File: config.mk
export PLATFORM = ihp-sg13g2
export DESIGN_NAME = booth_mul_scheduler
export DESIGN_NICKNAME = d
export VERILOG_FILES = /design/src/rtl/booth_mul_scheduler.sv
export SDC_FILE = /design/constraint.sdc
export NUM_CORES = 1
export LEC_CHECK = 0
export BUFFER_PORTS_ARGS = -buffer_cell sg13g2_buf_2
export CELL_PAD_IN_SITES_DETAIL_PLACEMENT = 1
export CELL_PAD_IN_SITES_GLOBAL_PLACEMENT = 1
export CORE_ASPECT_RATIO = 0.9
export CORE_MARGIN = 17
export CORE_UTILIZATION = 31
export CTS_CLUSTER_SIZE = 8
export DETAILED_ROUTE_END_ITERATION = 16
export PLACE_DENSITY = 0.7
export SETUP_SLACK_MARGIN = 0.4
export SLEW_MARGIN = 20
export SYNTH_ARGS = -nofsm -noshare
export SYNTH_HDL_FRONTEND = slang
export SYNTH_SLANG_ARGS = --single-unit
File: constraint.sdc
create_clock -name clk -period 2.2 [get_ports clk]
set_input_delay 0 -clock clk [delete_from_list [all_inputs] [get_ports clk]]
set_output_delay 0 -clock clk [all_outputs]
set_load 0.05 [all_outputs]
File: src/rtl/booth_mul_scheduler.sv
// Round-robin scheduler sharing one radix-2 Booth multiplier between two ports.
// Sequences LOAD/RUN/WAIT per operation and returns the product to the owner.
module booth_mul_scheduler #(
  parameter int WIDTH    = 8,
  parameter int N_CYCLES = WIDTH,
  parameter int TIMEOUT  = 4,
  parameter int CNT_W    = 4
) (
  input  logic               clk,
  input  logic               rst,
  input  logic               req0,
  input  logic               req1,
  input  logic [WIDTH-1:0]   a0,
  input  logic [WIDTH-1:0]   b0,
  input  logic [WIDTH-1:0]   a1,
  input  logic [WIDTH-1:0]   b1,
  output logic               ack0,
  output logic               ack1,
  output logic               res_valid0,
  output logic               res_valid1,
  output logic [2*WIDTH-1:0] result0,
  output logic [2*WIDTH-1:0] result1,
  output logic               err,
  output logic               busy,
  output logic               mul_start,
  output logic               mul_enable,
  output logic [WIDTH-1:0]   mul_a,
  output logic [WIDTH-1:0]   mul_b,
  input  logic               mul_done,
  input  logic [2*WIDTH-1:0] mul_product
);

  typedef enum logic [2:0] {
    S_IDLE,
    S_LOAD,
    S_RUN,
    S_WAIT,
    S_RESP
  } state_t;

  localparam logic [CNT_W-1:0] RUN_LAST = CNT_W'(N_CYCLES - 1);
  localparam logic [CNT_W-1:0] TO_LAST  = CNT_W'(TIMEOUT - 1);

  state_t             state_q, state_d;
  logic [CNT_W-1:0]   cnt_q, cnt_d;
  logic               owner_q, owner_d;
  logic               last_q, last_d;
  logic               err_q, err_d;
  logic [WIDTH-1:0]   mul_a_q, mul_a_d;
  logic [WIDTH-1:0]   mul_b_q, mul_b_d;
  logic [2*WIDTH-1:0] res0_q, res0_d;
  logic [2*WIDTH-1:0] res1_q, res1_d;

  always_comb begin
    state_d = state_q;
    cnt_d   = cnt_q;
    owner_d = owner_q;
    last_d  = last_q;
    err_d   = 1'b0;
    mul_a_d = mul_a_q;
    mul_b_d = mul_b_q;
    res0_d  = res0_q;
    res1_d  = res1_q;
    unique case (state_q)
      S_IDLE: begin
        if (req0 || req1) begin
          // On contention the port that was not served last wins
          owner_d = (req0 && req1) ? ~last_q : req1;
          last_d  = owner_d;
          mul_a_d = owner_d ? a1 : a0;
          mul_b_d = owner_d ? b1 : b0;
          state_d = S_LOAD;
        end
      end
      S_LOAD: begin
        cnt_d   = '0;
        state_d = S_RUN;
      end
      S_RUN: begin
        if (cnt_q == RUN_LAST) begin
          cnt_d   = '0;
          state_d = S_WAIT;
        end else begin
          cnt_d = cnt_q + 1'b1;
        end
      end
      S_WAIT: begin
        if (mul_done) begin
          if (owner_q) res1_d = mul_product;
          else         res0_d = mul_product;
          state_d = S_RESP;
        end else if (cnt_q == TO_LAST) begin
          err_d   = 1'b1;
          state_d = S_IDLE;
        end else begin
          cnt_d = cnt_q + 1'b1;
        end
      end
      S_RESP: state_d = S_IDLE;
      default: state_d = S_IDLE;
    endcase
  end

  always_ff @(posedge clk) begin
    if (!rst) begin
      state_q <= S_IDLE;
      cnt_q   <= '0;
      owner_q <= 1'b0;
      last_q  <= 1'b1;
      err_q   <= 1'b0;
      mul_a_q <= '0;
      mul_b_q <= '0;
      res0_q  <= '0;
      res1_q  <= '0;
    end else begin
      state_q <= state_d;
      cnt_q   <= cnt_d;
      owner_q <= owner_d;
      last_q  <= last_d;
      err_q   <= err_d;
      mul_a_q <= mul_a_d;
      mul_b_q <= mul_b_d;
      res0_q  <= res0_d;
      res1_q  <= res1_d;
    end
  end

  assign mul_start  = (state_q == S_LOAD);
  assign mul_enable = (state_q == S_RUN);
  assign ack0       = mul_start && !owner_q;
  assign ack1       = mul_start && owner_q;
  assign res_valid0 = (state_q == S_RESP) && !owner_q;
  assign res_valid1 = (state_q == S_RESP) && owner_q;
  assign busy       = (state_q != S_IDLE);
  assign err        = err_q;
  assign mul_a      = mul_a_q;
  assign mul_b      = mul_b_q;
  assign result0    = res0_q;
  assign result1    = res1_q;

endmodule
==> results of run 1 <==
worst max-delay path, stage by stage, from the launching register on:
cell and delay, ns:
dfrbpq_1 0.22, buf_1 0.20, nand4_1 0.49, buf_1 0.24, mux2_1 0.16, and2_1 0.08
cells by family (layout without fill, tap and decap cells):
| logic type | count (synthesis) | after routing | share of synthesized area |
|---|---|---|---|
| AO/OA/AOI/OAI | 64 | 64 | 0.110 |
| buffers and inverters | 58 | 245 | 0.0881 |
| flip-flops | 58 | 58 | 0.529 |
| multiplexers | 32 | 32 | 0.108 |
| other | 1 | 58 | 0.00135 |
| AND/OR/NAND/NOR | 98 | 98 | 0.164 |
path summary, 6_finish.rpt:
path,cells past startpoint,slack (ns),from,endpoint
min reg2reg,2,0.30,result0[6],result0[6]
max reg2reg,5,0.70,state_q[0],result1[0]
min,5,0.07,req1,state_q[0]
max,5,0.70,state_q[0],result1[0]
placed cells by master, fill, tap and decap left out, drive strengths merged:
cell | netlist | final
inv | 40 | 46
a21o | 1 | 1
nand2 | 22 | 22
nand4 | 2 | 2
mux2 | 32 | 32
dfrbpq | 58 | 58
dlygate4sd3 | 0 | 51
buf | 18 | 148
and2 | 20 | 20
nand3 | 6 | 6
tiehi | 1 | 58
nand3b | 1 | 1
a21oi | 41 | 41
or2 | 1 | 1
nand2b | 19 | 19
or3 | 1 | 1
nor4 | 3 | 3
nor2b | 3 | 3
nor3 | 10 | 10
o21ai | 22 | 22
nor2 | 8 | 8
and3 | 2 | 2
layout make-up:
cell class              count  area share
flip-flops and latches     58       0.358
tie cells                  58      0.0530
repair buffers            182       0.250
clock inverters             6     0.00411
clock buffers              17      0.0494
inverters                  40      0.0274
multi-input cells         194       0.258
power by group through the flow:
stage                     combinational, mW  clock (mW)  sequential [mW]
after global routing                  0.441       0.943             1.53
after detailed placement              0.335           0             1.54
after floorplan                       0.157           0             1.60
final                                 0.405       0.873             1.52
after CTS                             0.403       0.893             1.52
after global placement                0.330           0             1.53
per-layer routing:
| metal | part of all wire | GRT usage | vias to the layer above |
|---|---|---|---|
| Metal4 | 0.0086 | 0.000478 | 0 |
| Metal2 | 0.62 | 0.187 | 1214 |
| Metal3 | 0.37 | 0.0910 | 22 |
| Metal1 | - | - | 1494 |
| Metal5 | 0 | 0 | - |
metrics by stage:
| stage | instances | setup WS, ns | instance area, sq um | total power, mW | hold slack (ns) |
|---|---|---|---|---|---|
| after detailed placement | 481 | 0.702 | 6680 | 1.87 | 0.167 |
| final | 555 | 0.699 | 7940 | 2.80 | 0.0714 |
| after CTS | 555 | 0.693 | 7940 | 2.82 | 0.0610 |
| after global routing | 555 | 0.561 | 7940 | 2.91 | 0.0959 |
| after global placement | 481 | 0.762 | 6680 | 1.86 | 0.166 |
| after floorplan | 368 | 1.08 | 5790 | 1.76 | 0.106 |
registers in the layout, indices dropped and copies added (netlist names):
| name | flops |
|---|---|
| result1 | 16 |
| result0 | 16 |
| last_q | 1 |
| owner_q | 1 |
| err | 1 |
| state_q | 3 |
| cnt_q | 4 |
| mul_a | 8 |
| mul_b | 8 |
repair_timing:
item / 4_1_cts / 5_1_grt
hold buffers: 51 / 0
setup buffers: 0 / 0
gates resized for setup: 0 / 0
hold endpoints to repair: 52 / 0
==> results.cfg, run 1 <==
[run_status]
outcome = finished with violations
violations = max-fanout violations

[worst_setup_path]
crit_arrival_ns = 1.71
path_max_fanout = 8
critPathRequiredTime_ns = 2.41
endpoint_kind = flop
critPathKind = reg2reg
cp-start-kind = flop

[synthesis]
synth_cell_type_count = 29
yosysMostFrequentCell = dfrbpq_1
syn_avg_cell_area_sq_um = 17.3
synth-seq-cells = 58
synth_area_leaders = dfrbpq_1, mux2_1, a21oi_1
synth.cell_area_sq_um = 5370
dominantRegCellSynth = dfrbpq_1
ys_seq_area_frac = 0.529
synth_area_leader_cell = dfrbpq_1
yosys.area.top_type_share = 0.529
synth_cells = 311
yosys-top-cells-count = dfrbpq_1, a21oi_1, inv_1
synth_warnings = 1

[detailed_routing]
drt_iter0_markers = 104
routed_wl_um = 13200
wl_metal4_um = 113
drc = 0
metal3_length_um = 4860
wl_metal2_um = 8230
wl_per_cell_um = 23.8
drtPass1Iterations = 4
antenna_left = 0
vias_per_cell = 4.92
vias = 2730

[power]
swShare = 0.205
power_density_nw_per_um2 = 353
p_int_mw = 2.23
irDropWorstVdd_mv = 2.60
p_switching_mw = 0.574
seqPwrFrac = 0.544
cellLeakagePower_nw = 545
power_frac_comb = 0.145
clock_power_share = 0.312

[placed_design]
dp_hpwl_um = 10100
portBuffers = 108
place_congestion = 0.527

[sta]
finalHoldViolCount = 0
tns_ns = 0
clock.fmax_ghz = 0.666
min_period_ns = 1.50
drv_fanout = 1
rsz0062_at_grt = false
drv_slew = 0
finalSetupViolations = 0
worst_pin_slew_ns = 0.515
fin_worst_skew_ns = 0.00417
slew_headroom = 0.795
fin_crit_sh = 0.682

[clock_network]
cts_num_sinks = 58
path_clk_slew_ns = 0.03
ctsHtreeMaxLevel = 4
tritoncts = built
clockBufferDepth = 2
clock-root-buffer = buf_4
clock_latency_ns = 0.33
numCtsBuffers = 17

[floorplanning]
tap-cell-count = 0
die_area_sq_um = 27500
die_width_um = 173
initial_utilization = 0.321
rows = 32
io_pins = 109
die_h_um = 159
coreArea_sq_um = 16700

[finish]
fin_nets = 604
drive_gt1_frac = 0.238
area_delta_synth_final_pct = 47.8
final_util = 0.475
n_antenna_cell = 0
multi_input_area_sq_um = 2050
seq_area_sq_um = 2840
fillers = 1191

[global_route]
grt_pass1_vias = 3060
grt_pass1_wl_um = 21000
grt_use_total = 0.0674
grt_overflow = 0
grt_max_degree = 17
antenna_found_initial = 0

[worst_hold_path]
hp-class = in2reg

[flow_run]
maxCapViolCount = 0
(Power assumes the default switching activity.)
==> run 2, diff against run 1 <==
==> constraint.sdc (replaced) <==
create_clock -name clk -period 1.53 [get_ports clk]
set_input_delay 0 -clock clk [delete_from_list [all_inputs] [get_ports clk]]
set_output_delay 0 -clock clk [all_outputs]
set_load 0.05 [all_outputs]
==> run 2 against run 1 <==
  * The flow still finishes with violations (max-fanout violations)
  * Flip-flop and latch count did not move
  * Final area rose by 3.4%
  * Global-route usage rose by 0.28 points
==> results.cfg, run 2 (same netlist as run 1, synthesis figures left out) <==
[detailed_routing]
vias = 2863
drtPass1Iterations = 4
wl_per_cell_um = 25.0
vias_per_cell = 5.01
routed_wl_um = 14300
drc = 0
antenna_left = 0
drt_iter0_markers = 142

[power]
cellLeakagePower_nw = 537
p_int_mw = 3.22
seqPwrFrac = 0.540
power_density_nw_per_um2 = 495
irDropWorstVdd_mv = 8.66
p_switching_mw = 0.847
swShare = 0.208
clock_power_share = 0.309
power_frac_comb = 0.151

[sta]
finalSetupViolations = 0
drv_fanout = 1
clock.fmax_ghz = 0.912
fin_worst_skew_ns = 0.00235
finalHoldViolCount = 0
fin_crit_sh = 0.717
min_period_ns = 1.10
drv_slew = 0
rsz0062_at_grt = false
tns_ns = 0
slew_headroom = 0.908
worst_pin_slew_ns = 0.231

[clock_network]
path_clk_slew_ns = 0.03
cts_num_sinks = 58
clock_latency_ns = 0.33
clockBufferDepth = 2
numCtsBuffers = 17
clock-root-buffer = buf_4
ctsHtreeMaxLevel = 4
tritoncts = built

[worst_setup_path]
crit_arrival_ns = 1.30
path_max_fanout = 4
endpoint_kind = flop
critPathKind = reg2reg
cp-start-kind = flop
critPathRequiredTime_ns = 1.74
reg2reg_depth = 4

[floorplanning]
rows = 32
initial_utilization = 0.321
die_area_sq_um = 27500
die_h_um = 159
io_pins = 109
die_width_um = 173
tap-cell-count = 0
coreArea_sq_um = 16700

[worst_hold_path]
hp-class = in2reg
min_path_cells = 4

[finish]
fin_nets = 621
fin_cells = 572
n_antenna_cell = 0
area_delta_synth_final_pct = 52.8
fillers = 1151
final_cell_mix = buf_2, tiehi, dfrbpq_1
layout_commonest_cell = buf_2
drive_gt1_frac = 0.267

[flow_run]
maxCapViolCount = 0

[placed_design]
portBuffers = 108
dp_hpwl_um = 10100
place_congestion = 0.526
dp_cells = 484

[global_route]
grt_use_total = 0.0703
grt_pass1_wl_um = 21500
antenna_found_initial = 0
grt_pass1_vias = 3041
grt_max_degree = 17
grt_overflow = 0

[run_status]
outcome = finished with violations
violations = max-fanout violations
## run 2: layout make-up
| cell class | count | area (sq um) | share of cell area |
|---|---|---|---|
| inverters | 40 | 218 | 0.0265 |
| clock buffers | 17 | 392 | 0.0477 |
| clock inverters | 6 | 32.7 | 0.00398 |
| tie cells | 58 | 421 | 0.0513 |
| multi-input cells | 194 | 2090 | 0.255 |
| repair buffers | 199 | 2210 | 0.269 |
| flip-flops and latches | 58 | 2850 | 0.347 |
## run 2: path summary, 6_finish.rpt
| kind | start | endpoint | slack [ns] |
|---|---|---|---|
| worst max-delay path | last_q | mul_a[3] | 0.43 |
| worst min-delay path | mul_product[1] | result0[1] | 0.23 |
| worst max register to register | last_q | mul_a[3] | 0.43 |
| worst min register to register | result0[0] | result0[0] | 0.30 |
## run 2: repair_timing
action                                  in CTS  in global routing
endpoints found under the setup margin      47                 35
hold buffers                                53                  0
setup buffers                                4                  8
pin swaps                                    3                  3
gates resized for setup                     13                 15
endpoints found under the hold margin       54                  0
## run 2: power by group through the flow
stage | clock [mW] | sequential, mW | combinational [mW]
after CTS | 1.28 | 2.19 | 0.584
after floorplan | 0 | 2.30 | 0.226
after detailed placement | 0 | 2.21 | 0.486
after global placement | 0 | 2.21 | 0.478
after global routing | 1.36 | 2.20 | 0.664
final | 1.26 | 2.19 | 0.614
## run 2: metal layers
layer | up-vias | global-route usage | wire (um)
Metal2 | 1292 | 0.195 | 8760
Metal4 | 0 | 0.00143 | 357
Metal1 | 1529 | - | -
Metal3 | 42 | 0.0939 | 5170
Metal5 | - | 0 | 0
## run 2: critical path, stage by stage, from the launching register on
cell           delay, ns
dfrbpq_2            0.19
a21oi_2             0.13
mux2_1              0.19
dlygate4sd3_1       0.40
a21oi_2             0.07
## run 2: stage by stage
stage | area, sq um | hold WS (ns) | power [mW] | worst slack, ns | utilization
CTS | 8090 | 0.218 | 4.06 | 0.342 | 0.484
finish | 8210 | 0.231 | 4.06 | 0.433 | 0.491
global placement | 6710 | 0.179 | 2.69 | 0.342 | 0.401
floorplan | 5790 | 0.106 | 2.53 | 0.414 | -
global route | 8210 | 0.218 | 4.22 | 0.391 | 0.491
detailed placement | 6710 | 0.190 | 2.70 | 0.294 | 0.401
==> run 3, diff against run 2 <==
--- a/config.mk
+++ b/config.mk
@@ -13,7 +13,7 @@
 export CORE_UTILIZATION = 31
 export CTS_CLUSTER_SIZE = 8
 export DETAILED_ROUTE_END_ITERATION = 16
-export PLACE_DENSITY = 0.7
+export PLACE_DENSITY = 0.73
 export SETUP_SLACK_MARGIN = 0.4
 export SLEW_MARGIN = 20
 export SYNTH_ARGS = -nofsm -noshare
==> constraint.sdc (replaced) <==
create_clock -name clk -period 0.9 [get_ports clk]
set_input_delay 0 -clock clk [delete_from_list [all_inputs] [get_ports clk]]
set_output_delay 0 -clock clk [all_outputs]
set_load 0.05 [all_outputs]
==> run 3 against run 2 <==
  * The flow finishes with violations (negative hold slack, max-fanout violations, negative setup slack)
  * First-iteration DRC count increased by 110%
  * Die area stayed put
  * Combinational power rose to 2.8 times the previous value
  * Sequential share of layout area is 6.5 points lower
  * Via count rose by 22%
  * Final cell count is 16% higher
  * Worst hold slack got worse by 0.23 ns
  * Critical path depth up 6
  * Critical path type unchanged
  * Largest power group unchanged
==> results.cfg, run 3 (same netlist as run 1, synthesis figures left out) <==
[power]
irDropWorstVdd_mv = 41.7
swShare = 0.222
p_switching_mw = 1.74
finalPower_mw = 7.83
power_frac_comb = 0.217
clock_power_share = 0.301
p_int_mw = 6.09
power_density_nw_per_um2 = 751
cellLeakagePower_nw = 437
seqPwrFrac = 0.482

[run_status]
violations = negative hold slack, max-fanout violations, negative setup slack
outcome = finished with violations

[finish]
final_util = 0.623
n_antenna_cell = 0
layout_commonest_cell = buf_8
finalInstanceArea_sq_um = 10400
final_cell_mix = buf_8, buf_1, buf_2
fillers = 1070
drive_gt1_frac = 0.402
area_delta_synth_final_pct = 93.9
fin_nets = 701
fin_cells = 661

[global_route]
grt_use_total = 0.0872
grt_max_degree = 17
grt_pass1_vias = 3564
grt_pass1_wl_um = 26700
grt_overflow = 0
antenna_found_initial = 0

[sta]
fin_crit_sh = 1.28
worst_pin_slew_ns = 0.237
drv_slew = 0
clock.fmax_ghz = 0.866
rsz0062_at_grt = true
whs_ns = -0.00434
fin_ws_ns = -0.255
tns_ns = -11.40
fin_worst_skew_ns = 0.00529
finalHoldViolCount = 1
drv_fanout = 1
finalSetupViolations = 65
min_period_ns = 1.15
slew_headroom = 0.905

[detailed_routing]
antenna_left = 0
vias_per_cell = 5.30
drt_iter0_markers = 301
drc = 0
routed_wl_um = 19900
drtPass1Iterations = 4
wl_per_cell_um = 30.1
vias = 3500

[floorplanning]
rows = 32
die_h_um = 159
initial_utilization = 0.321
io_pins = 109
coreArea_sq_um = 16700
die_area_sq_um = 27500
die_width_um = 173
tap-cell-count = 0

[clock_network]
cts_hold_buf = 52
numCtsBuffers = 17
cts_num_sinks = 58
path_clk_slew_ns = 0.03
clock-root-buffer = buf_4
ctsHtreeMaxLevel = 4
clock_latency_ns = 0.33
tritoncts = built
clockBufferDepth = 2

[worst_setup_path]
reg2reg_depth = 10
critPathRequiredTime_ns = 1.11
r2r-end = cnt_q[1]
cp_cell_sequence = buf_8 > nand2b_2 > buf_1 > buf_1 > buf_1 > buf_1 > buf_1 > o21ai_1 > a21oi_1 > a21o_1
worst_path_dominant_cell_family = buffers and inverters
endpoint_kind = flop
slowest_stage = dfrbpq_2
path_buf_inv = 6
r2r_slack_ns = -0.25
crit_cells = 10
path_max_fanout = 4
slowest_delay_ns = 0.20
reg2reg_from = state_q[2]
cp_common_cell = buf_1
critPathKind = reg2reg
cp-start-kind = flop
crit_arrival_ns = 1.37

[worst_hold_path]
hp-start = mul_done
min_path_cells = 4
hp-class = in2reg
hold_end = err

[flow_run]
maxCapViolCount = 0

[placed_design]
dpl_worst_slack_ns = -0.0926
place_area_sq_um = 7120
portBuffers = 108
dp_hpwl_um = 10400
dp_cells = 508
place_congestion = 0.513
-- run 3: cell count changes in the layout (fill, tap and decap cells not counted), sizes merged --
| cell | before | now |
|---|---|---|
| buf | 163 | 253 |
| dlygate4sd3 | 53 | 52 |
-- run 3: worst max path at each step --
stage | startpoint | endpoint | slack (ns)
detailed placement | state_q[1] | result1[11] | -0.09
CTS | state_q[0] | res_valid1 | -0.17
global placement | state_q[0] | mul_a[2] | -0.05
finish | state_q[2] | cnt_q[1] | -0.25
global route | state_q[2] | cnt_q[1] | -0.32
floorplan | state_q[1] | result1[10] | -0.06
-- run 3: cell type report --
class / instances / area (sq um) / share of cell area
tie cells: 58 / 421 / 0.0404
repair buffers: 279 / 4100 / 0.393
multi-input cells: 194 / 2250 / 0.216
clock buffers: 26 / 457 / 0.0439
inverters: 40 / 220 / 0.0211
clock inverters: 6 / 32.7 / 0.00314
flip-flops and latches: 58 / 2930 / 0.282
-- run 3: timing repair --
| action | CTS | global route |
|---|---|---|
| resized for setup | 182 | 57 |
| setup buffers | 51 | 18 |
| setup endpoints to repair | 114 | 114 |
| endpoints found under the hold margin | 51 | 2 |
| pin swaps | 16 | 19 |
-- run 3: power by group through the flow --
stage / sequential, mW / clock [mW] / combinational [mW]
detailed placement: 3.75 / 0 / 0.957
finish: 3.77 / 2.35 / 1.70
floorplan: 3.92 / 0 / 0.425
global route: 3.78 / 2.52 / 1.80
CTS: 3.77 / 2.35 / 1.40
global placement: 3.75 / 0 / 0.939
-- run 3: layer usage --
| metal | track usage | routed length [um] |
|---|---|---|
| Metal2 | 0.253 | 12200 |
| Metal5 | 0 | 0 |
| Metal4 | 0 | 902 |
| Metal3 | 0.109 | 6780 |
-- run 3: worst min-delay path, cell delays in order --
cell and delay [ns]:
buf_2 0.12, nor2_2 0.09, nand3_1 0.05, nor2_1 0.03
